**config.mk**
```make
export PLATFORM = ihp-sg13g2
export DESIGN_NAME = rf_access_arbiter
export DESIGN_NICKNAME = d
export VERILOG_FILES = /design/src/rtl/rf_access_arbiter.sv
export SDC_FILE = /design/constraint.sdc
export NUM_CORES = 1
export LEC_CHECK = 0
export BUFFER_PORTS_ARGS = -buffer_cell sg13g2_buf_2
export CORE_UTILIZATION = 25
export CTS_CLUSTER_SIZE = 4
export DETAILED_ROUTE_END_ITERATION = 10
export GPL_ROUTABILITY_DRIVEN = 0
export PLACE_DENSITY_LB_ADDON = 0.2
export SLEW_MARGIN = 20
export SYNTH_ARGS = -nofsm -noshare
export SYNTH_HDL_FRONTEND = slang
export SYNTH_SLANG_ARGS = --single-unit
export TNS_END_PERCENT = 30
```
**constraint.sdc**
```tcl
create_clock -name clk_i -period 2 [get_ports clk_i]
set_input_delay 0.1 -clock clk_i [delete_from_list [all_inputs] [get_ports clk_i]]
set_output_delay 0.1 -clock clk_i [all_outputs]
set_load 0.03 [all_outputs]
```
**src/rtl/rf_access_arbiter.sv**
```systemverilog
// Two-requester round-robin arbiter in front of a single-port register file,
// with bounded ownership locks and tagged 1-cycle read responses.
//
// state | meaning
// IDLE  | no owner, plain round-robin between requesters
// OWN0  | requester 0 holds a lock on the port
// OWN1  | requester 1 holds a lock on the port
module rf_access_arbiter #(
  parameter int AW       = 4,
  parameter int DW       = 8,
  parameter int MAX_LOCK = 4
) (
  input  logic          clk_i,
  input  logic          rst_ni,
  input  logic          r0_req_i,
  input  logic          r0_lock_i,
  input  logic          r0_we_i,
  input  logic [AW-1:0] r0_addr_i,
  input  logic [DW-1:0] r0_wdata_i,
  output logic          r0_gnt_o,
  output logic          r0_rvalid_o,
  output logic [DW-1:0] r0_rdata_o,
  input  logic          r1_req_i,
  input  logic          r1_lock_i,
  input  logic          r1_we_i,
  input  logic [AW-1:0] r1_addr_i,
  input  logic [DW-1:0] r1_wdata_i,
  output logic          r1_gnt_o,
  output logic          r1_rvalid_o,
  output logic [DW-1:0] r1_rdata_o,
  output logic [AW-1:0] rf_addr_o,
  output logic          rf_ce_o,
  output logic [DW-1:0] rf_data_in_o,
  input  logic [DW-1:0] rf_data_out_i,
  output logic          busy_o
);

  localparam int CW = $clog2(MAX_LOCK + 1);

  typedef enum logic [1:0] {
    ST_IDLE = 2'd0,
    ST_OWN0 = 2'd1,
    ST_OWN1 = 2'd2
  } state_e;

  state_e        state_q, state_d;
  logic          last_q, last_d;
  logic [CW-1:0] lock_cnt_q, lock_cnt_d;
  logic          pend_q, pend_d;
  logic          tag_q, tag_d;

  logic          owned, owner, owner_req, other_req, cap;
  logic          gnt_vld, gnt_id, gnt_lock, gnt_we;

  assign owned     = (state_q != ST_IDLE);
  assign owner     = (state_q == ST_OWN1);
  assign owner_req = owner ? r1_req_i : r0_req_i;
  assign other_req = owner ? r0_req_i : r1_req_i;
  assign cap       = (lock_cnt_q == CW'(MAX_LOCK));
  assign gnt_lock  = gnt_id ? r1_lock_i : r0_lock_i;
  assign gnt_we    = gnt_id ? r1_we_i : r0_we_i;

  // Grants are gated by reset so every output reads 0 while rst_ni is low.
  always_comb begin
    gnt_vld = 1'b0;
    gnt_id  = 1'b0;
    if (!rst_ni) begin
      gnt_vld = 1'b0;
    end else if (owned && owner_req && !(other_req && cap)) begin
      gnt_vld = 1'b1;
      gnt_id  = owner;
    end else if (owned && owner_req) begin
      gnt_vld = 1'b1;
      gnt_id  = ~owner;
    end else if (r0_req_i && r1_req_i) begin
      gnt_vld = 1'b1;
      gnt_id  = ~last_q;
    end else if (r0_req_i || r1_req_i) begin
      gnt_vld = 1'b1;
      gnt_id  = r1_req_i;
    end
  end

  always_ff @(posedge clk_i or negedge rst_ni) begin
    if (!rst_ni) begin
      state_q    <= ST_IDLE;
      last_q     <= 1'b1;
      lock_cnt_q <= '0;
      pend_q     <= 1'b0;
      tag_q      <= 1'b0;
    end else begin
      state_q    <= state_d;
      last_q     <= last_d;
      lock_cnt_q <= lock_cnt_d;
      pend_q     <= pend_d;
      tag_q      <= tag_d;
    end
  end

  always_comb begin
    state_d    = state_q;
    last_d     = last_q;
    lock_cnt_d = lock_cnt_q;
    pend_d     = 1'b0;
    tag_d      = tag_q;
    if (gnt_vld) begin
      last_d = gnt_id;
      pend_d = ~gnt_we;
      tag_d  = gnt_id;
      if (!gnt_lock) begin
        state_d    = ST_IDLE;
        lock_cnt_d = '0;
      end else if (owned && (gnt_id == owner)) begin
        if (!cap) lock_cnt_d = lock_cnt_q + CW'(1);
      end else begin
        state_d    = gnt_id ? ST_OWN1 : ST_OWN0;
        lock_cnt_d = CW'(1);
      end
    end else begin
      state_d    = ST_IDLE;
      lock_cnt_d = '0;
    end
  end

  always_comb begin
    r0_gnt_o     = gnt_vld & ~gnt_id;
    r1_gnt_o     = gnt_vld & gnt_id;
    rf_ce_o      = gnt_vld & gnt_we;
    rf_addr_o    = '0;
    rf_data_in_o = '0;
    if (gnt_vld) begin
      rf_addr_o    = gnt_id ? r1_addr_i : r0_addr_i;
      rf_data_in_o = gnt_id ? r1_wdata_i : r0_wdata_i;
    end
    r0_rvalid_o = pend_q & ~tag_q;
    r1_rvalid_o = pend_q & tag_q;
    r0_rdata_o  = r0_rvalid_o ? rf_data_out_i : '0;
    r1_rdata_o  = r1_rvalid_o ? rf_data_out_i : '0;
    busy_o      = owned;
  end

endmodule

```
**ihp-sg13g2_excerpts/config.mk**
```make
# Excerpt of ihp-sg13g2/config.mk
# The design's config.mk overrides what is set with ?=.
export DONT_USE_CELLS += \
sg13g2_lgcp_1 \
sg13g2_sighold \
sg13g2_slgcp_1 \
sg13g2_dfrbp_2
export IO_PLACER_V ?= Metal2
export IO_PLACER_H ?= Metal3
export MIN_ROUTING_LAYER    ?= Metal2
export MAX_ROUTING_LAYER    ?= Metal5
```
**ihp-sg13g2_excerpts/tech.lef**
```lef
# Excerpt of ihp-sg13g2/lef/sg13g2_tech.lef
LAYER Metal2
  TYPE ROUTING ;
  DIRECTION VERTICAL ;
  PITCH 0.48 ;
  WIDTH 0.20 ;
END Metal2
LAYER Metal3
  TYPE ROUTING ;
  DIRECTION HORIZONTAL ;
  PITCH 0.42 ;
  WIDTH 0.20 ;
END Metal3
LAYER Metal4
  TYPE ROUTING ;
  DIRECTION VERTICAL ;
  PITCH 0.48 ;
  WIDTH 0.20 ;
END Metal4
LAYER Metal5
  TYPE ROUTING ;
  DIRECTION HORIZONTAL ;
  PITCH 0.42 ;
  WIDTH 0.20 ;
END Metal5
# Excerpt of ihp-sg13g2/lef/sg13g2_stdcell.lef
SITE CoreSite
  CLASS CORE ;
  SIZE 0.48 BY 3.78 ;
END CoreSite
```
**ihp-sg13g2_excerpts/setRC.tcl**
```tcl
# Excerpt of ihp-sg13g2/setRC.tcl
# kohm/um and pF/um, for estimates until the routed wires are extracted.
set_layer_rc -layer Metal2 -resistance 2.53519E-03 -capacitance 1.69121E-04
set_layer_rc -layer Metal3 -resistance 1.54329E-03 -capacitance 1.82832E-04
set_layer_rc -layer Metal4 -resistance 6.31424E-04 -capacitance 1.66454E-04
set_layer_rc -layer Metal5 -resistance 6.84051E-04 -capacitance 8.57431E-05
set_wire_rc -signal -resistance 2.07259E-03 -capacitance 1.73072E-04
set_wire_rc -clock -resistance 2.48603E-03 -capacitance 1.44812E-04
```
**ihp-sg13g2_excerpts/cells.lib**
```liberty
/* Excerpt of the cell library that the flow read, with its values unchanged. Cells: for some kinds
   of gate, the type with the most total area after synthesis of the first run. Some cells of the
   worst setup path after synthesis of the first run are included. Some of that path's arcs have
   their delay table, with only the index points near the path's slews and loads. Where several
   tables fit an arc's edges, the slowest sets its delay; tables that set no delay on this path are
   left out. The other tables are samples, cut to their first index points. Everything else is left
   out. */
/* ihp-sg13g2/lib/sg13g2_stdcell_typ_1p20V_25C.lib */
library (sg13g2_stdcell_typ_1p20V_25C) {
  delay_model : table_lookup;
  capacitive_load_unit (1,pf);
  leakage_power_unit : "1pW";
  time_unit : "1ns";
  voltage_unit : "1V";
  nom_temperature : 25;
  nom_voltage : 1.2;
  operating_conditions (sg13g2_stdcell_typ_1p20V_25C) {
    process : 1;
    temperature : 25;
    voltage : 1.2;
  }
  lu_table_template (TIMING_DELAY_7x7ds1) {
    variable_1 : input_net_transition;
    variable_2 : total_output_net_capacitance;
  }
  power_lut_template (passive_POWER_7x1ds1) {
    variable_1 : input_transition_time;
  }
  cell (sg13g2_a221oi_1) {
    area : 14.5152;
    pin (Y) {
      direction : "output";
      function : "!((A1*A2)+(B1*B2)+C1)";
      timing () {
        related_pin : "B1";
        timing_sense : negative_unate;
        timing_type : combinational;
        when : "(A1 * !A2 * B2 * !C1)";
        cell_fall (TIMING_DELAY_7x7ds1) {
          index_1 ("0.0186, 0.0966, 0.174");
          index_2 ("0.001, 0.0234, 0.039");
          values ( \
            "0.0456987, 0.140543, 0.204977", \
            "0.0772352, 0.182867, 0.247744", \
            "0.0973099, 0.22022, 0.288454" \
          );
        }
      }
    }
    pin (A1) {
      direction : "input";
      capacitance : 0.00296655;
    }
    pin (A2) {
      direction : "input";
      capacitance : 0.00300247;
    }
    pin (B1) {
      direction : "input";
      capacitance : 0.00292453;
    }
    pin (B2) {
      direction : "input";
      capacitance : 0.00302059;
    }
    pin (C1) {
      direction : "input";
      capacitance : 0.0028559;
    }
  }
  cell (sg13g2_and2_1) {
    area : 9.072;
    cell_leakage_power : 137.61;
    pin (X) {
      direction : "output";
      function : "(A*B)";
    }
    pin (A) {
      direction : "input";
      capacitance : 0.00254256;
    }
    pin (B) {
      direction : "input";
      capacitance : 0.00253612;
    }
  }
  cell (sg13g2_buf_2) {
    area : 9.072;
    pin (X) {
      direction : "output";
      function : "A";
      timing () {
        related_pin : "A";
        timing_sense : positive_unate;
        timing_type : combinational;
        cell_rise (TIMING_DELAY_7x7ds1) {
          index_1 ("0.0186, 0.0966, 0.174");
          index_2 ("0.001, 0.0468");
          values ( \
            "0.0560683, 0.126202", \
            "0.0935084, 0.164723", \
            "0.117733, 0.190429" \
          );
        }
      }
    }
    pin (A) {
      direction : "input";
      capacitance : 0.00261926;
    }
  }
  cell (sg13g2_dfrbpq_1) {
    area : 48.9888;
    cell_leakage_power : 510.516;
    pin (Q) {
      direction : "output";
      function : "IQ";
      timing () {
        related_pin : "CLK";
        timing_sense : non_unate;
        timing_type : rising_edge;
        cell_rise (TIMING_DELAY_7x7ds1) {
          index_1 ("0.0186, 0.0966");
          index_2 ("0.001, 0.0234");
          values ( \
            "0.156312, 0.221556", \
            "0.193883, 0.259702" \
          );
        }
      }
    }
    pin (CLK) {
      direction : "input";
      capacitance : 0.00276968;
      internal_power () {
        rise_power (passive_POWER_7x1ds1) {
          index_1 ("0.0186, 0.0966");
          values ( \
            "0.0110468, 0.0106605" \
          );
        }
      }
    }
    pin (D) {
      direction : "input";
      capacitance : 0.00141962;
    }
    pin (RESET_B) {
      direction : "input";
      capacitance : 0.00508666;
    }
    ff (IQ,IQN) {
      clear : "RESET_B'";
      clocked_on : "CLK";
      next_state : "D";
    }
  }
  cell (sg13g2_nor2b_2) {
    area : 12.7008;
    pin (Y) {
      direction : "output";
      function : "!(A+!B_N)";
      timing () {
        related_pin : "B_N";
        timing_sense : positive_unate;
        timing_type : combinational;
        cell_rise (TIMING_DELAY_7x7ds1) {
          index_1 ("0.0186, 0.0966");
          index_2 ("0.001, 0.0468, 0.078");
          values ( \
            "0.0785573, 0.213982, 0.30378", \
            "0.116584, 0.252127, 0.34221" \
          );
        }
      }
    }
    pin (A) {
      direction : "input";
      capacitance : 0.00567165;
    }
    pin (B_N) {
      direction : "input";
      capacitance : 0.00268047;
    }
  }
  cell (sg13g2_nor3_1) {
    area : 9.072;
    cell_leakage_power : 95.0841;
    pin (Y) {
      direction : "output";
      function : "!(A+B+C)";
      timing () {
        related_pin : "C";
        timing_sense : negative_unate;
        timing_type : combinational;
        cell_rise (TIMING_DELAY_7x7ds1) {
          index_1 ("0.0186, 0.0966");
          index_2 ("0.0234, 0.039, 0.0648");
          values ( \
            "0.255903, 0.392517, 0.618077", \
            "0.28532, 0.42247, 0.648649" \
          );
        }
        cell_fall (TIMING_DELAY_7x7ds1) {
          index_1 ("0.0186, 0.0966");
          index_2 ("0.001, 0.0234, 0.039");
          values ( \
            "0.0238641, 0.073307, 0.106512", \
            "0.0474234, 0.119443, 0.155677" \
          );
        }
      }
    }
    pin (A) {
      direction : "input";
      capacitance : 0.00301098;
    }
    pin (B) {
      direction : "input";
      capacitance : 0.00302226;
    }
    pin (C) {
      direction : "input";
      capacitance : 0.00289876;
    }
  }
  cell (sg13g2_o21ai_1) {
    area : 9.072;
    cell_leakage_power : 126.64;
    pin (Y) {
      direction : "output";
      function : "!((A1+A2)*B1)";
      timing () {
        related_pin : "A1";
        timing_sense : negative_unate;
        timing_type : combinational;
        cell_rise (TIMING_DELAY_7x7ds1) {
          index_1 ("0.0186, 0.0966");
          index_2 ("0.001, 0.0234, 0.039");
          values ( \
            "0.0668415, 0.223627, 0.330984", \
            "0.0953483, 0.256032, 0.363672" \
          );
        }
      }
    }
    pin (A1) {
      direction : "input";
      capacitance : 0.00337155;
    }
    pin (A2) {
      direction : "input";
      capacitance : 0.0033406;
    }
    pin (B1) {
      direction : "input";
      capacitance : 0.00320963;
    }
  }
}
```
== Word level (Yosys, flattened, before mapping) ==
Cells that the tools add are included.

* Bitwise logic cells: 10
* Reduce and logical (&&, ||, !) cells: 8
* Eq/ne operators: 5
* $add $sub $neg: 1
* Multiplexer cells: 29

{| class="wikitable"
|+ Operators by type and width
! operator !! number
|-
| two-way mux 8 bit || 4
|-
| two-way mux 1 bit || 15
|-
| two-way mux 3 bit || 4
|-
| two-way mux 2 bit || 4
|-
| two-way mux 4 bit || 2
|-
| bitwise AND 1 bit || 5
|-
| logical AND 1 bit || 5
|-
| inverter 1 bit || 5
|-
| inequality test 4 bit, second input constant || 1
|-
| adder 3 x 1 -> 3 bit, second input constant || 1
|-
| equality test 3 bit, second input constant || 1
|-
| inequality test 3 bit, second input constant || 1
|-
| equality test 2 bit, second input constant || 1
|-
| nonzero test 2 bit || 1
|-
| equality test 1 bit || 1
|-
| logical NOT 1 bit || 1
|-
| logical OR 1 bit || 1
|}

* Logic and storage cells: 58
* Input bits: 40
* Register bits after elaboration: 8

== Logic depth before layout (Yosys ltp) ==
Gate-level depths: netlist of the first run.

* Depth after elaboration: 12
* Depth in mapped cells: 7
* Mapped depth without buffers: 5

== Least setup slack after synthesis of the first run ==
Ideal clock, no wire load.

* Path kind: register -> output
* Start: register lock_cnt_q[2]
* End: output port rf_addr_o[1]
* Path slack: 796 ps
* Arrival: 1104 ps
* Stages on the path, launching flop included: 8
* Required time: 1900 ps
* Cells stage by stage: dfrbpq_1 nor2b_2 a221oi_1 o21ai_1 buf_4 buf_2 nor3_1 nor3_1

* Longest elaborated chain between the ends: 8

{| class="wikitable"
|+ Ends and longest elaborated chain
! element !! RTL line !! source
|-
| start, declared || 48 || <nowiki>logic [CW-1:0] lock_cnt_q, lock_cnt_d;</nowiki>
|-
| start signal, assigned || 94 || <nowiki>lock_cnt_q <= lock_cnt_d;</nowiki>
|-
| equality test 3 bit * || 59 || <nowiki>assign cap = (lock_cnt_q == CW'(MAX_LOCK));</nowiki>
|-
| logical AND 1 bit * || 69 || <nowiki>end else if (owned && owner_req && !(other_req && cap)) begin</nowiki>
|-
| logical NOT 1 bit * || 69 ||
|-
| logical AND 1 bit * || 69 ||
|-
| two-way mux 1 bit || 69 ||
|-
| two-way mux 1 bit || 67 || <nowiki>if (!rst_ni) begin</nowiki>
|-
| two-way mux 4 bit || 132 || <nowiki>rf_addr_o = gnt_id ? r1_addr_i : r0_addr_i;</nowiki>
|-
| two-way mux 4 bit * || 131 || <nowiki>if (gnt_vld) begin</nowiki>
|-
| end, declared || 31 || <nowiki>output logic [AW-1:0] rf_addr_o,</nowiki>
|}

Mark *: on every way between the ends. The rest lies on a longest branch, timed or not.

== Final worst setup path of the first run ==
* Start: register lock_cnt_q[2]
* End: output port rf_addr_o[0]

The elaborated chain is that of the path after synthesis.

== The excerpt's cells in the synthesized netlist of the first run ==
{| class="wikitable"
|+ Cells by type
! cell !! number !! area (µm²)
|-
| dfrbpq_1 || 8 || 391.9
|-
| nor3_1 || 25 || 226.8
|-
| and2_1 || 19 || 172.4
|-
| o21ai_1 || 7 || 63.5
|-
| a221oi_1 || 1 || 14.5
|-
| nor2b_2 || 1 || 12.7
|-
| buf_2 || 1 || 9.1
|-
| other types (18) || 54 || 529.8
|-
| all cells || 116 || 1420.7
|}

== Worst setup path after synthesis of the first run, arc by arc ==
Ideal clock, no wire load.

* Path kind: register -> output
* Launch clock arrival: 0.0000 ns

{| class="wikitable"
|+ Arcs
! cell !! pins !! edges !! input transition (ns) !! load (pF) !! cell delay (ns) !! arrival at the output (ns)
|-
| dfrbpq_1 || CLK -> Q || rise -> rise || 0.0000 || 0.0117 || 0.1784 || 0.1784
|-
| nor2b_2 || B_N -> Y || rise -> rise || 0.0582 || 0.0100 || 0.1244 || 0.3028
|-
| a221oi_1 || B1 -> Y || rise -> fall || 0.0650 || 0.0058 || 0.0860 || 0.3888
|-
| o21ai_1 || A1 -> Y || fall -> rise || 0.0818 || 0.0039 || 0.1103 || 0.4991
|-
| buf_4 || A -> X || rise -> rise || 0.0793 || 0.0258 || 0.1238 || 0.6229
|-
| buf_2 || A -> X || rise -> rise || 0.0448 || 0.0291 || 0.1120 || 0.7349
|-
| nor3_1 || C -> Y || rise -> fall || 0.0703 || 0.0028 || 0.0447 || 0.7796
|-
| nor3_1 || C -> Y || fall -> rise || 0.0458 || 0.0300 || 0.3240 || 1.1036
|}

* Arrival: 1.1036 ns
* Required time: 1.9000 ns
* Path slack: 0.7964 ns

==> flow_results.org, run 1 <==
** Run status
- Status :: completed

** Setup path
- Maximum fanout encountered on the critical timing path :: 8
- Critical Path Slowest Stage Cell :: sg13g2_o21ai_1
- Cells traversed along the worst timing path :: nor2b_2 -> a221oi_1 -> o21ai_1 -> buf_1 -> buf_1 -> nor2b_1 -> nor3_1 -> buf_2
- At the worst endpoint, the required time is 1.90 ns.
- Critical path capture point type :: primary output
- Critical setup path kind :: flip-flop to primary output
- STA classifies the critical path startpoint as a flip-flop.
- WP buf/inv :: 3
- For the worst setup path, the data arrival time is ~1.6 ns.
- By instance count, the cell type seen most on the critical path is sg13g2_buf_1.
- Broken down by cell family, the worst path's largest delay share belongs to buffers and inverters.
- In this design, the stage delay of the slowest critical-path cell is 0.26 ns.

** STA
- Final Max Slew Viols :: 0
- Setup repair after global routing left no endpoint under its margin.
- Max-fanout violation count :: 0
- Tightest Pin Transition :: 0.261 ns
- Post-Route Setup TNS :: 0 ns
- In this run the tightest slew margin relative to its limit is 0.896.
- Max Fclk :: between 600 and 700 MHz
- Final clock period utilization by the worst path :: 0.829
- After layout, the minimum clock period comes to between 1.5 and 2 ns.
- Worst clock skew on the final layout :: 0.00185 ns
- Setup violations remaining at the end of the flow were counted as 0.
- The final hold violation count is 0.

** Routing
- Detailed-route DRC error count :: 0
- Antenna Nets Post-Route :: 0
- The final layout contains routed wiring with a total length of 4.46 mm.
- For this run, the detailed router's first-pass iteration total came to 4.
- Routed wire length per instance :: 23.0 microns
- The detailed router placed between 1000 and 1500 vias in this run.
- Dividing the detail-routed via count by the number of cells gives 5.26.
- The detailed router finished its first iteration with ~50 violations.

** Clock tree
- Cell at the root of the clock tree :: sg13g2_buf_4
- Number of levels the H-tree was split into :: 1
- Clock transition at path regs :: approximately 0.04 ns
- Total of hold buffers inserted after clock tree synthesis :: 0
- For the worst-skew pair, the clock arrives at the later sink with an insertion delay of ~0.16 ns.
- The longest clock path from root to sink contains 2 buffers.
- TritonCTS buffer count :: 3
- TritonCTS Sinks :: 8
- Resized Gates After CTS :: 0
- Number of buffers inserted to repair setup after CTS :: 0
- TritonCTS built the clock tree.

** Synthesis
- Most common flop cell mapped by yosys :: sg13g2_dfrbpq_1
- The share of synthesized area in the top cell type comes to 0.276.
- Library cell with the largest summed area after synthesis :: sg13g2_dfrbpq_1
- A synthesized cell averages about 12 sq um.
- After technology mapping, the gate count stands at between 100 and 150.
- In this run, synthesis produced a sequential element count of 8.
- Yosys warns :: 1
- Cell Area, Synth :: about 1400 sq um
- Distinct cell type count after synthesis :: 25
- Largest cells by area after synthesis :: sg13g2_dfrbpq_1, sg13g2_nor3_1, sg13g2_and2_1
- Post-synthesis sequential area ratio :: 0.276
- Mapped Nets :: 156

** Job
- Number of max-cap violations :: 0

** Global routing
- Total global routing track utilization :: 0.0498
- The number of antenna violations at the first check in global routing is 0.
- The number of global-route vias before repair came to roughly 1100.
- Global routing finished with a remaining overflow of 0.
- First-pass GRT wire length :: 6.83 mm
- Pin count of the biggest net entering global routing :: 9

** Cells and area
- The multi-input combinational cells in the finished layout cover a total of 902 sq um.
- Proportion of layout cells with a drive suffix above 1 :: 0.402
- Leaving out fill and tap cells, the most frequent cell in the layout is sg13g2_buf_2.
- In the layout the commonest cells are sg13g2_buf_2, sg13g2_nor3_1, sg13g2_and2_1, sg13g2_nor2b_1, sg13g2_buf_1.
- Counting the fill cells in the layout gives 358.
- Layout Nets :: between 200 and 250
- Sequential cell area :: 392 sq um
- Layout area overhead :: 47.8%
- The repair_antennas step left the layout with diodes totalling 0.

** Worst hold path
- Worst hold path class :: primary input to async pin

** Pwr
- The analysis attributes to cell leakage a power of approximately 220 nW.
- Post-layout total power :: 0.490 mW
- Maximum resistive drop on vdd :: 851 uV
- In this run the power density over the cells is 233 nW/um^2.

** Floorplanning
- Initial core utilization :: 0.264
- Standard cell core area :: about 5400 sq um
- From left edge to right edge, the die measures 110 microns.
- During I/O placement, the number of pins put on the boundary was 74.
- Total die area :: 12200 sq um
- Well Taps :: 0
- In this run the vertical extent of the chip is 110 microns.
- Cell row count :: 19

** Placement
- During placement, the flow inserted port buffers numbering 73.
- Final HPWL from detailed placement :: 3.97 mm
[layout make-up]
class	instances	share of cell area
Clock buffer	3	0.0207
Sequential cell	8	0.187
Multi-Input combinational cell	95	0.430
Inverter	5	0.0130
Timing Repair Buffer	83	0.350
[per-stage QoR]
step                      area (sq um)  hold slack, ns  utilization  setup slack [ns]  cells
after floorplan                   1420           0.197            -             0.796    116
after global placement            2060           0.288        0.382             0.609    191
after detailed placement          2060           0.293        0.382             0.507    191
after CTS                         2100           0.125        0.390             0.323    194
after global routing              2100           0.121        0.390             0.189    194
final                             2100           0.131        0.390             0.341    194
[routing by layer]
layer	wire, microns	global-route usage
Metal2	2140	0.118
Metal3	2270	0.0854
Metal5	0	0
Metal4	51	0
[cell usage after synthesis, drive strengths merged (2+ instances only)]
cell type / instances
or2: 2
dfrbpq: 8
buf: 8
a21oi: 2
nor2b: 16
nor3: 25
mux2: 2
o21ai: 7
and2: 19
inv: 5
nand2b: 4
nor2: 6
a21o: 2
nand2: 4
[worst register-to-register path: cells and delay by family, from the launching register on]
family / cells / stage delay, ns
AOI/OAI and AO/OA: 3 / 0.48
and+or+nand+nor: 2 / 0.24
DFF: 1 / 0.20
buffers and inverters: 1 / 0.20
[final timing paths]
kind	from	end	slack, ns	cells after the start
worst max-delay path	lock_cnt_q[2]	rf_addr_o[0]	0.34	8
worst min-delay path	rst_ni	lock_cnt_q[0]	0.13	1
worst max register to register	lock_cnt_q[2]	pend_q	0.75	6
worst min register to register	last_q	last_q	0.30	2
max in group asynchronous	rst_ni	tag_q	1.59	2
min in group clk_i	r0_we_i	pend_q	0.16	4
[report_power, final]
| group | total [mW] | switching [mW] | internal (mW) |
|---|---|---|---|
| Clock | 0.0884 | 0.0335 | 0.0547 |
| Combinational | 0.169 | 0.0941 | 0.0747 |
| Sequential | 0.233 | 0.00499 | 0.228 |
[cells by family after synthesis]
| family | count (synthesis) | synth area share |
|---|---|---|
| buf+inv | 13 | 0.0894 |
| compound gates | 12 | 0.0856 |
| simple gates | 79 | 0.503 |
| xor+xnor | 2 | 0.0204 |
| mux | 2 | 0.0255 |
| flops | 8 | 0.276 |
[state kept, by name (all words and copies together) (netlist names)]
name,cells
lock_cnt_q,3
tag_q,1
state_q,2
last_q,1
pend_q,1
No activity file was read; power rests on OpenSTA's default activity.
==> inputs of run 2 (changes only) <==
Clock period 2 ns to 1.5 ns, I/O delays scaled along.
==> run 2 against run 1 <==
  * Global-route usage hardly changed
  * Count of clock-buffer cells in the layout unchanged
  * Total power up 34%
  * Combinational power up 36%
  * Worst hold slack worse by 0.012 ns
  * Wire length rose by 1.7%
  * Flip-flop and latch count stayed put
  * Setup slack worse by 0.26 ns
  * Core utilization grew 0.44 points
  * Clock power is 32% higher
  * Sequential power up 33%
  * Critical endpoint is now rf_addr_o[3]
  * Largest power group unchanged
==> flow_results.org, run 2 (same netlist as run 1, synthesis figures left out) <==
** Setup path
- Reg2Reg Depth :: 7 (+1)
- The slowest stage of the critical path is the sg13g2_dfrbpq_1 cell.
- The number of buffer and inverter stages on the critical path came to 3 (unchanged).
- The number of cells on the critical path came to 8 (unchanged).
- Cells traversed along the worst timing path :: nor2b_2 -> a221oi_1 -> o21ai_1 -> buf_2 -> buf_2 -> nor2b_1 -> nor3_1 -> buf_2
- The worst path arrival time was 1.35 ns (-0.21 ns).
- The highest net fanout along the worst path was 8 (unchanged).
- The worst setup path is of the flip-flop to primary output kind.
- Startpoint type of the worst setup path :: flip-flop
- The required time at the endpoint of the critical path is 1.42 ns (-0.48 ns).
- The cell family contributing the most delay on the critical path is buffers and inverters.
- Cell seen most often among critical-path stages :: sg13g2_buf_2
- Critical path capture point type :: primary output
- The delay of the slowest cell on the worst path is 0.20 ns (-0.06 ns).

** Job
- Number of max-cap violations :: 0 (unchanged)

** Placement
- The placement-stage worst setup slack came to 0.186 ns (-0.322 ns).
- The placed cell count is 192 (+0.52%).
- The post-placement cell area is 2060 sq um (+0.44%).
- Final HPWL from detailed placement :: 3.99 mm (+0.35%)
- The count of input and output buffers is 73 (unchanged).

** Worst hold path
- In this run the worst hold path is classified as primary input to async pin.

** Floorplanning
- Total die area :: 12200 sq um (unchanged)
- The width of the die came to 110 microns (unchanged).
- The die span in y was 110 microns (unchanged).
- Standard cell core area :: 5380 sq um (unchanged)
- Top-level port count :: 74 (unchanged)
- The initial cell density of the core was 0.264 (unchanged).
- The well-tap cell count is 0 (unchanged).
- The number of placement rows came to 19 (unchanged).

** Cells and area
- The area growth from synthesis to layout is 49.4%.
- Multi-input gate area :: 902 sq um (unchanged)
- The fill cell total of the finished layout was 364 (+1.7%).
- Post-layout instance area :: 2120 sq um (+1.1%)
- The number of standard cells in the final layout excluding fillers is 196 (+1.0%).
- Layout Nets :: 238 (+0.85%)
- The library cells used most frequently in the layout, excluding fill and tap cells, are sg13g2_buf_2, sg13g2_nor3_1, sg13g2_and2_1, sg13g2_nor2b_1, sg13g2_buf_1.
- The utilization after layout came to 0.395 (+0.00439).
- Max reg flops :: 3 (unchanged)
- The storage element area is 396 sq um (+0.93%).
- Reg with most FFs :: lock_cnt_q
- Most common library cell in the layout ignoring fill and taps :: sg13g2_buf_2
- The antenna cell count came to 0 (unchanged).
- The layout cell share with drive strength beyond 1 came to 0.423 (+0.0214).
- Top flop regs :: lock_cnt_q: 3 flops, state_q: 2 flops

** Pwr
- Maximum resistive drop on vdd :: 1870 uV (+120%)
- Power density normalized to cell area :: 310 nW/um^2 (+33%)
- The total power is 0.658 mW (+34%).
- The leakage power summed over all cells was 213 nW (-1.4%).

** Routing
- The Metal3 routed wirelength was 2.26 mm (-0.22%).
- The number of iterations in the first detailed-routing pass came to 4 (unchanged).
- Detailed-route DRC error count :: 0 (unchanged)
- Detailed-routing wirelength on Metal2 :: 2.22 mm (+4.1%)
- Total length of routed wires :: 4.53 mm (+1.7%)
- Routed length on Metal4 :: 42 microns (-18%)
- Routed via count :: 1011 (-0.98%)
- Antenna Nets Post-Route :: 0 (unchanged)
- Vias/cell :: 5.16 (-2.0%)
- The average wire per standard cell is 23.1 microns (+0.62%).
- Detailed Route Iter0 Violations :: 62 (+22%)

** STA
- The total setup violations reported at the end of the flow came to 0 (unchanged).
- The final worst setup slack is 0.0783 ns (-0.263 ns).
- Max Fclk :: between 700 and 800 MHz
- The aggregate negative setup slack is 0 ns (unchanged).
- The worst path in the final design needs a cycle of roughly 1.4 ns, including I/O delays and setup.
- The max-slew violation count was 0 (unchanged).
- The worst hold slack was 0.119 ns (-0.0123 ns).
- Dividing the final minimum period by the clock period gives 0.948.
- Max-fanout violation count :: 0 (unchanged)
- Setup repair after global routing could not meet its margin everywhere.
- The pin slew with the least headroom to its limit was 0.253 ns (-0.00842 ns).
- Worst slew margin relative to its limit :: 0.899 (+0.00336)
- The worst clock skew was 0.00190 ns (+0.0000506 ns).
- The final hold violation count came to 0 (unchanged).

** Clock tree
- Cell at the root of the clock tree :: sg13g2_buf_4
- Number of levels the H-tree was split into :: 1 (unchanged)
- The clock-pin slew on the worst setup and hold paths came to 0.03 ns (about the same).
- The maximum clock insertion buffer count came to 2 (unchanged).
- TritonCTS buffer count :: 3 (unchanged)
- TritonCTS clock tree :: done
- The number of buffers inserted by hold repair at cts is 0 (unchanged).
- TritonCTS Sinks :: 8 (unchanged)
- The latest clock arrival within the worst-skew pair was 0.16 ns (about the same).

** Global routing
- Total global routing track utilization :: 0.0497 (-0.0000848)
- The global-route congestion overflow total came to 0 (unchanged).
- The number of global-route vias before repair came to 1031 (-4.0%).
- Pin count of the biggest net entering global routing :: 9 (unchanged)
- The number of antenna violations at the first check in global routing was 0 (unchanged).
- First-pass GRT wire length :: 6.75 mm (-1.3%)

** Run status
- Status :: completed
## run 2: cell count changes in the layout (fill, tap and decap cells not counted), sizes merged
cell	change
buf	+2
## run 2: cell type report
class | instances | area share
sequential | 8 | 0.186
clock buffer | 3 | 0.0205
inverter | 5 | 0.0128
timing repair buffer | 85 | 0.356
multi-input combinational | 95 | 0.425
## run 2: per-layer routing
layer / vias up / share of wire / GRT usage
Metal5: - / 0 / 0
Metal4: 0 / 0.0093 / 0
Metal3: 11 / 0.50 / 0.0816
Metal2: 452 / 0.49 / 0.122
Metal1: 548 / - / -
## run 2: path summary, 6_finish.rpt
kind | end | startpoint | slack (ns)
max in group asynchronous | pend_q | rst_ni | 1.14
min in group clk_i | pend_q | r1_we_i | 0.12
worst max-delay path | rf_addr_o[3] | lock_cnt_q[2] | 0.08
worst min register to register | last_q | last_q | 0.30
worst max register to register | lock_cnt_q[2] | lock_cnt_q[2] | 0.30
worst min-delay path | lock_cnt_q[0] | rst_ni | 0.12
## run 2: power by group
part,switching [mW],total (mW),internal [mW]
Combinational,0.127,0.230,0.103
Clock,0.0439,0.117,0.0730
Sequential,0.00679,0.311,0.305
## run 2: repair_timing
item	in CTS	in global routing
setup endpoints to repair	2	9
resized for setup	0	4
cloned	0	0
pin swaps	1	1
setup buffers	0	1
==> inputs of run 3 (changes only) <==
Settings changed: RECOVER_POWER set to 50.
==> run 3 against run 2 <==
  * Wire length down 0.82%
  * Critical path depth unchanged
  * Critical endpoint unchanged
  * Setup slack unchanged
  * Core utilization down 0.47 points
  * Die area unchanged
  * Flip-flop and latch count unchanged
  * Via count down 0.89%
  * Sequential power about the same
==> flow_results.org, run 3 (same netlist as run 1, synthesis figures left out) <==
** Run status
- Status :: completed

** STA
- Final Max Slew Viols :: 0 (unchanged)
- Worst clock skew on the final layout :: 0.00190 ns (unchanged)
- The relative max-transition margin came to 0.899 (unchanged).
- The pin slew with the least headroom to its limit is 0.253 ns (unchanged).
- The max-fanout violation count is 0 (unchanged).
- The total setup violations reported at the end of the flow is 0 (unchanged).
- Max Fclk :: 703 MHz (unchanged)
- The post-route clock period utilization came to 0.948 (unchanged).
- RSZ-0062 raised after global routing :: yes
- Hold violation count in the final report :: 0 (unchanged)
- The aggregate negative setup slack was 0 ns (unchanged).
- Post-route minimum period :: 1.42 ns (unchanged)

** Setup path
- Counting stages on the worst path, the most repeated cell is sg13g2_buf_2.
- The worst setup path is of the flip-flop to primary output kind.
- Critical path required time :: 1.42 ns (about the same)
- Top cell family by delay on the critical path :: buffers and inverters
- Walking the worst path, the cells encountered are nor2b_2 -> a221oi_1 -> o21ai_1 -> buf_2 -> buf_2 -> nor2b_1 -> nor3_1 -> buf_2.
- On the critical path, the stage with the largest delay is an instance of sg13g2_dfrbpq_1.
- The worst setup path is launched from a flip-flop.
- WP buf/inv :: 3 (unchanged)
- The worst setup path is captured at a primary output.
- Maximum fanout encountered on the critical timing path :: 8 (unchanged)
- The worst path arrival time is 1.35 ns (about the same).
- Worst stage delay on the critical path :: 0.20 ns (about the same)

** Pwr
- The sequential share of power is 0.476 (+0.003).
- The internal power summed over all cells was 0.477 mW (-0.71%).
- The combinational cell fraction of total power was 0.345 (-0.004).
- The leakage power summed over all cells came to 212 nW (-0.38%).
- Clk network pwr share :: 0.179 (about the same)
- The switching power came to 0.177 mW (-0.28%).
- Maximum resistive drop on vdd :: 1870 uV (about the same)
- Power density normalized to cell area :: 312 nW/um^2 (+0.61%)
- Sw Ratio :: 0.271 (+0.000848)

** Placement
- Inst Count DP :: 192 (unchanged)
- I/O Buffers :: 73 (unchanged)
- The HPWL reported at the end of detailed placement came to 3.99 mm (unchanged).

** Clock tree
- The TritonCTS sink count was 8 (unchanged).
- The maximum clock insertion buffer count was 2 (unchanged).
- TritonCTS buffer count :: 3 (unchanged)
- The clock-pin slew on the worst setup and hold paths came to 0.03 ns (about the same).
- TritonCTS clock tree :: done
- Number of levels the H-tree was split into :: 1 (unchanged)
- Clock latency on the worst-skew pair :: 0.16 ns (about the same)
- Cell at the root of the clock tree :: sg13g2_buf_4
- The number of buffers inserted by hold repair at cts was 0 (unchanged).

** Cells and area
- Layout Nets :: 238 (unchanged)
- Counting flops per register, the top entry is lock_cnt_q.
- Antenna fix cells :: 0 (unchanged)
- The number of flip-flops under the largest register name came to 3 (unchanged).
- Relative to the synthesized area, the layout overhead comes to 47.6%.
- Proportion of layout cells with a drive suffix above 1 :: 0.352 (-0.0714)
- The fill cell total of the finished layout came to 375 (+3.0%).
- Most common library cell in the layout ignoring fill and taps :: sg13g2_buf_2
- Leaving out fill and tap cells, the most frequent cells in the layout are sg13g2_buf_2, sg13g2_nor3_1, sg13g2_buf_1, sg13g2_and2_1, sg13g2_nor2b_1.
- Filler-free cell count of the finished design :: 196 (unchanged)
- The largest registers in the layout are lock_cnt_q: 3 flops, state_q: 2 flops.

** Routing
- The average wire per standard cell came to 22.9 microns (-0.82%).
- The via count of the routed design is 1002 (-0.89%).
- Detailed-route DRC error count :: 0 (unchanged)
- The number of iterations in the first detailed-routing pass is 4 (unchanged).
- The via-per-instance ratio was 5.11 (-0.89%).
- The routed wire length came to 4.49 mm (-0.82%).
- The DRC violation total after the first TritonRoute iteration was 62 (unchanged).
- The final antenna-violating net count came to 0 (unchanged).

** Global routing
- The aggregate global-route resource usage came to 0.0497 (unchanged).
- Total global routing overflow :: 0 (unchanged)
- Pin count of the biggest net entering global routing :: 9 (unchanged)
- Via count of the first global-routing pass :: 1031 (unchanged)
- Antenna violations before repair :: 0 (unchanged)
- First-pass GRT wire length :: 6.75 mm (unchanged)

** Worst hold path
- The tightest min-delay check is of the primary input to async pin type.

** Floorplanning
- Cell row count :: 19 (unchanged)
- Top-level port count :: 74 (unchanged)
- Well Taps :: 0 (unchanged)
- Horizontal die dimension :: 110 microns (unchanged)
- Standard cell core area :: 5380 sq um (unchanged)
- The die footprint came to 12200 sq um (unchanged).
- Floorplan die height :: 110 microns (unchanged)
- The initial cell density of the core came to 0.264 (unchanged).

** Job
- The number of maximum-capacitance constraint violations is 0 (unchanged).
-- run 3: cell types whose count changed in the layout (fill, tap and decap cells not counted) --
cell,previous run,this run
sg13g2_buf_2,76,62
sg13g2_buf_1,9,23
-- run 3: per-stage QoR --
step / hold slack [ns] / power [mW] / setup slack, ns / utilization / area, sq um
after floorplan: 0.172 / 0.455 / 0.321 / - / 1420
after global placement: 0.284 / 0.537 / 0.216 / 0.384 / 2060
after detailed placement: 0.285 / 0.541 / 0.186 / 0.384 / 2060
after CTS: 0.116 / 0.660 / 0.00221 / 0.392 / 2110
after global routing: 0.116 / 0.688 / -0.0243 / 0.390 / 2100
final: 0.119 / 0.654 / 0.0783 / 0.390 / 2100
-- run 3: final timing paths --
path | startpoint | end | slack (ns) | depth (start not counted)
min reg2reg | last_q | last_q | 0.30 | 2
max | lock_cnt_q[2] | rf_addr_o[3] | 0.08 | 8
max reg2reg | lock_cnt_q[2] | lock_cnt_q[2] | 0.30 | 7
min in group clk_i | r1_we_i | pend_q | 0.12 | 3
min | rst_ni | lock_cnt_q[0] | 0.12 | 1
max in group asynchronous | rst_ni | pend_q | 1.14 | 2
-- run 3: power by group through the flow --
stage               Clock [mW]  Combinational [mW]  Sequential, mW
floorplan                    0               0.143           0.311
global placement             0               0.225           0.313
detailed placement           0               0.228           0.313
CTS                      0.121               0.228           0.310
global route             0.132               0.244           0.313
finish                   0.117               0.226           0.311
-- run 3: area by class of cell --
| type | instances | area (sq um) | share of cell area |
|---|---|---|---|
| sequential | 8 | 396 | 0.189 |
| clock buffer | 3 | 43.5 | 0.0208 |
| timing repair buffer | 85 | 729 | 0.348 |
| inverter | 5 | 27.2 | 0.0130 |
| multi-input combinational | 95 | 902 | 0.430 |
-- run 3: per-layer routing --
metal | GRT usage | share of wire | vias up | routed length (microns)
Metal1 | - | - | 548 | -
Metal2 | 0.122 | 0.49 | 443 | 2200
Metal3 | 0.0816 | 0.50 | 11 | 2250
Metal4 | 0 | 0.0093 | 0 | 42
Metal5 | 0 | 0 | - | 0
-- run 3: repair_timing --
| item | in CTS | in global routing |
|---|---|---|
| setup buffers | 0 | 1 |
| pin swaps | 1 | 1 |
| endpoints found under the setup margin | 2 | 9 |
| gates resized for setup | 0 | 4 |
| cloned | 0 | 0 |
-- run 3: worst reg2reg max path, stage by stage (launching register included) --
cell,delay (ns)
sg13g2_dfrbpq_1,0.21
sg13g2_nor2b_2,0.14
sg13g2_a221oi_1,0.10
sg13g2_o21ai_1,0.16
sg13g2_buf_1,0.12
sg13g2_buf_1,0.10
sg13g2_mux2_1,0.19
sg13g2_nor2_1,0.07
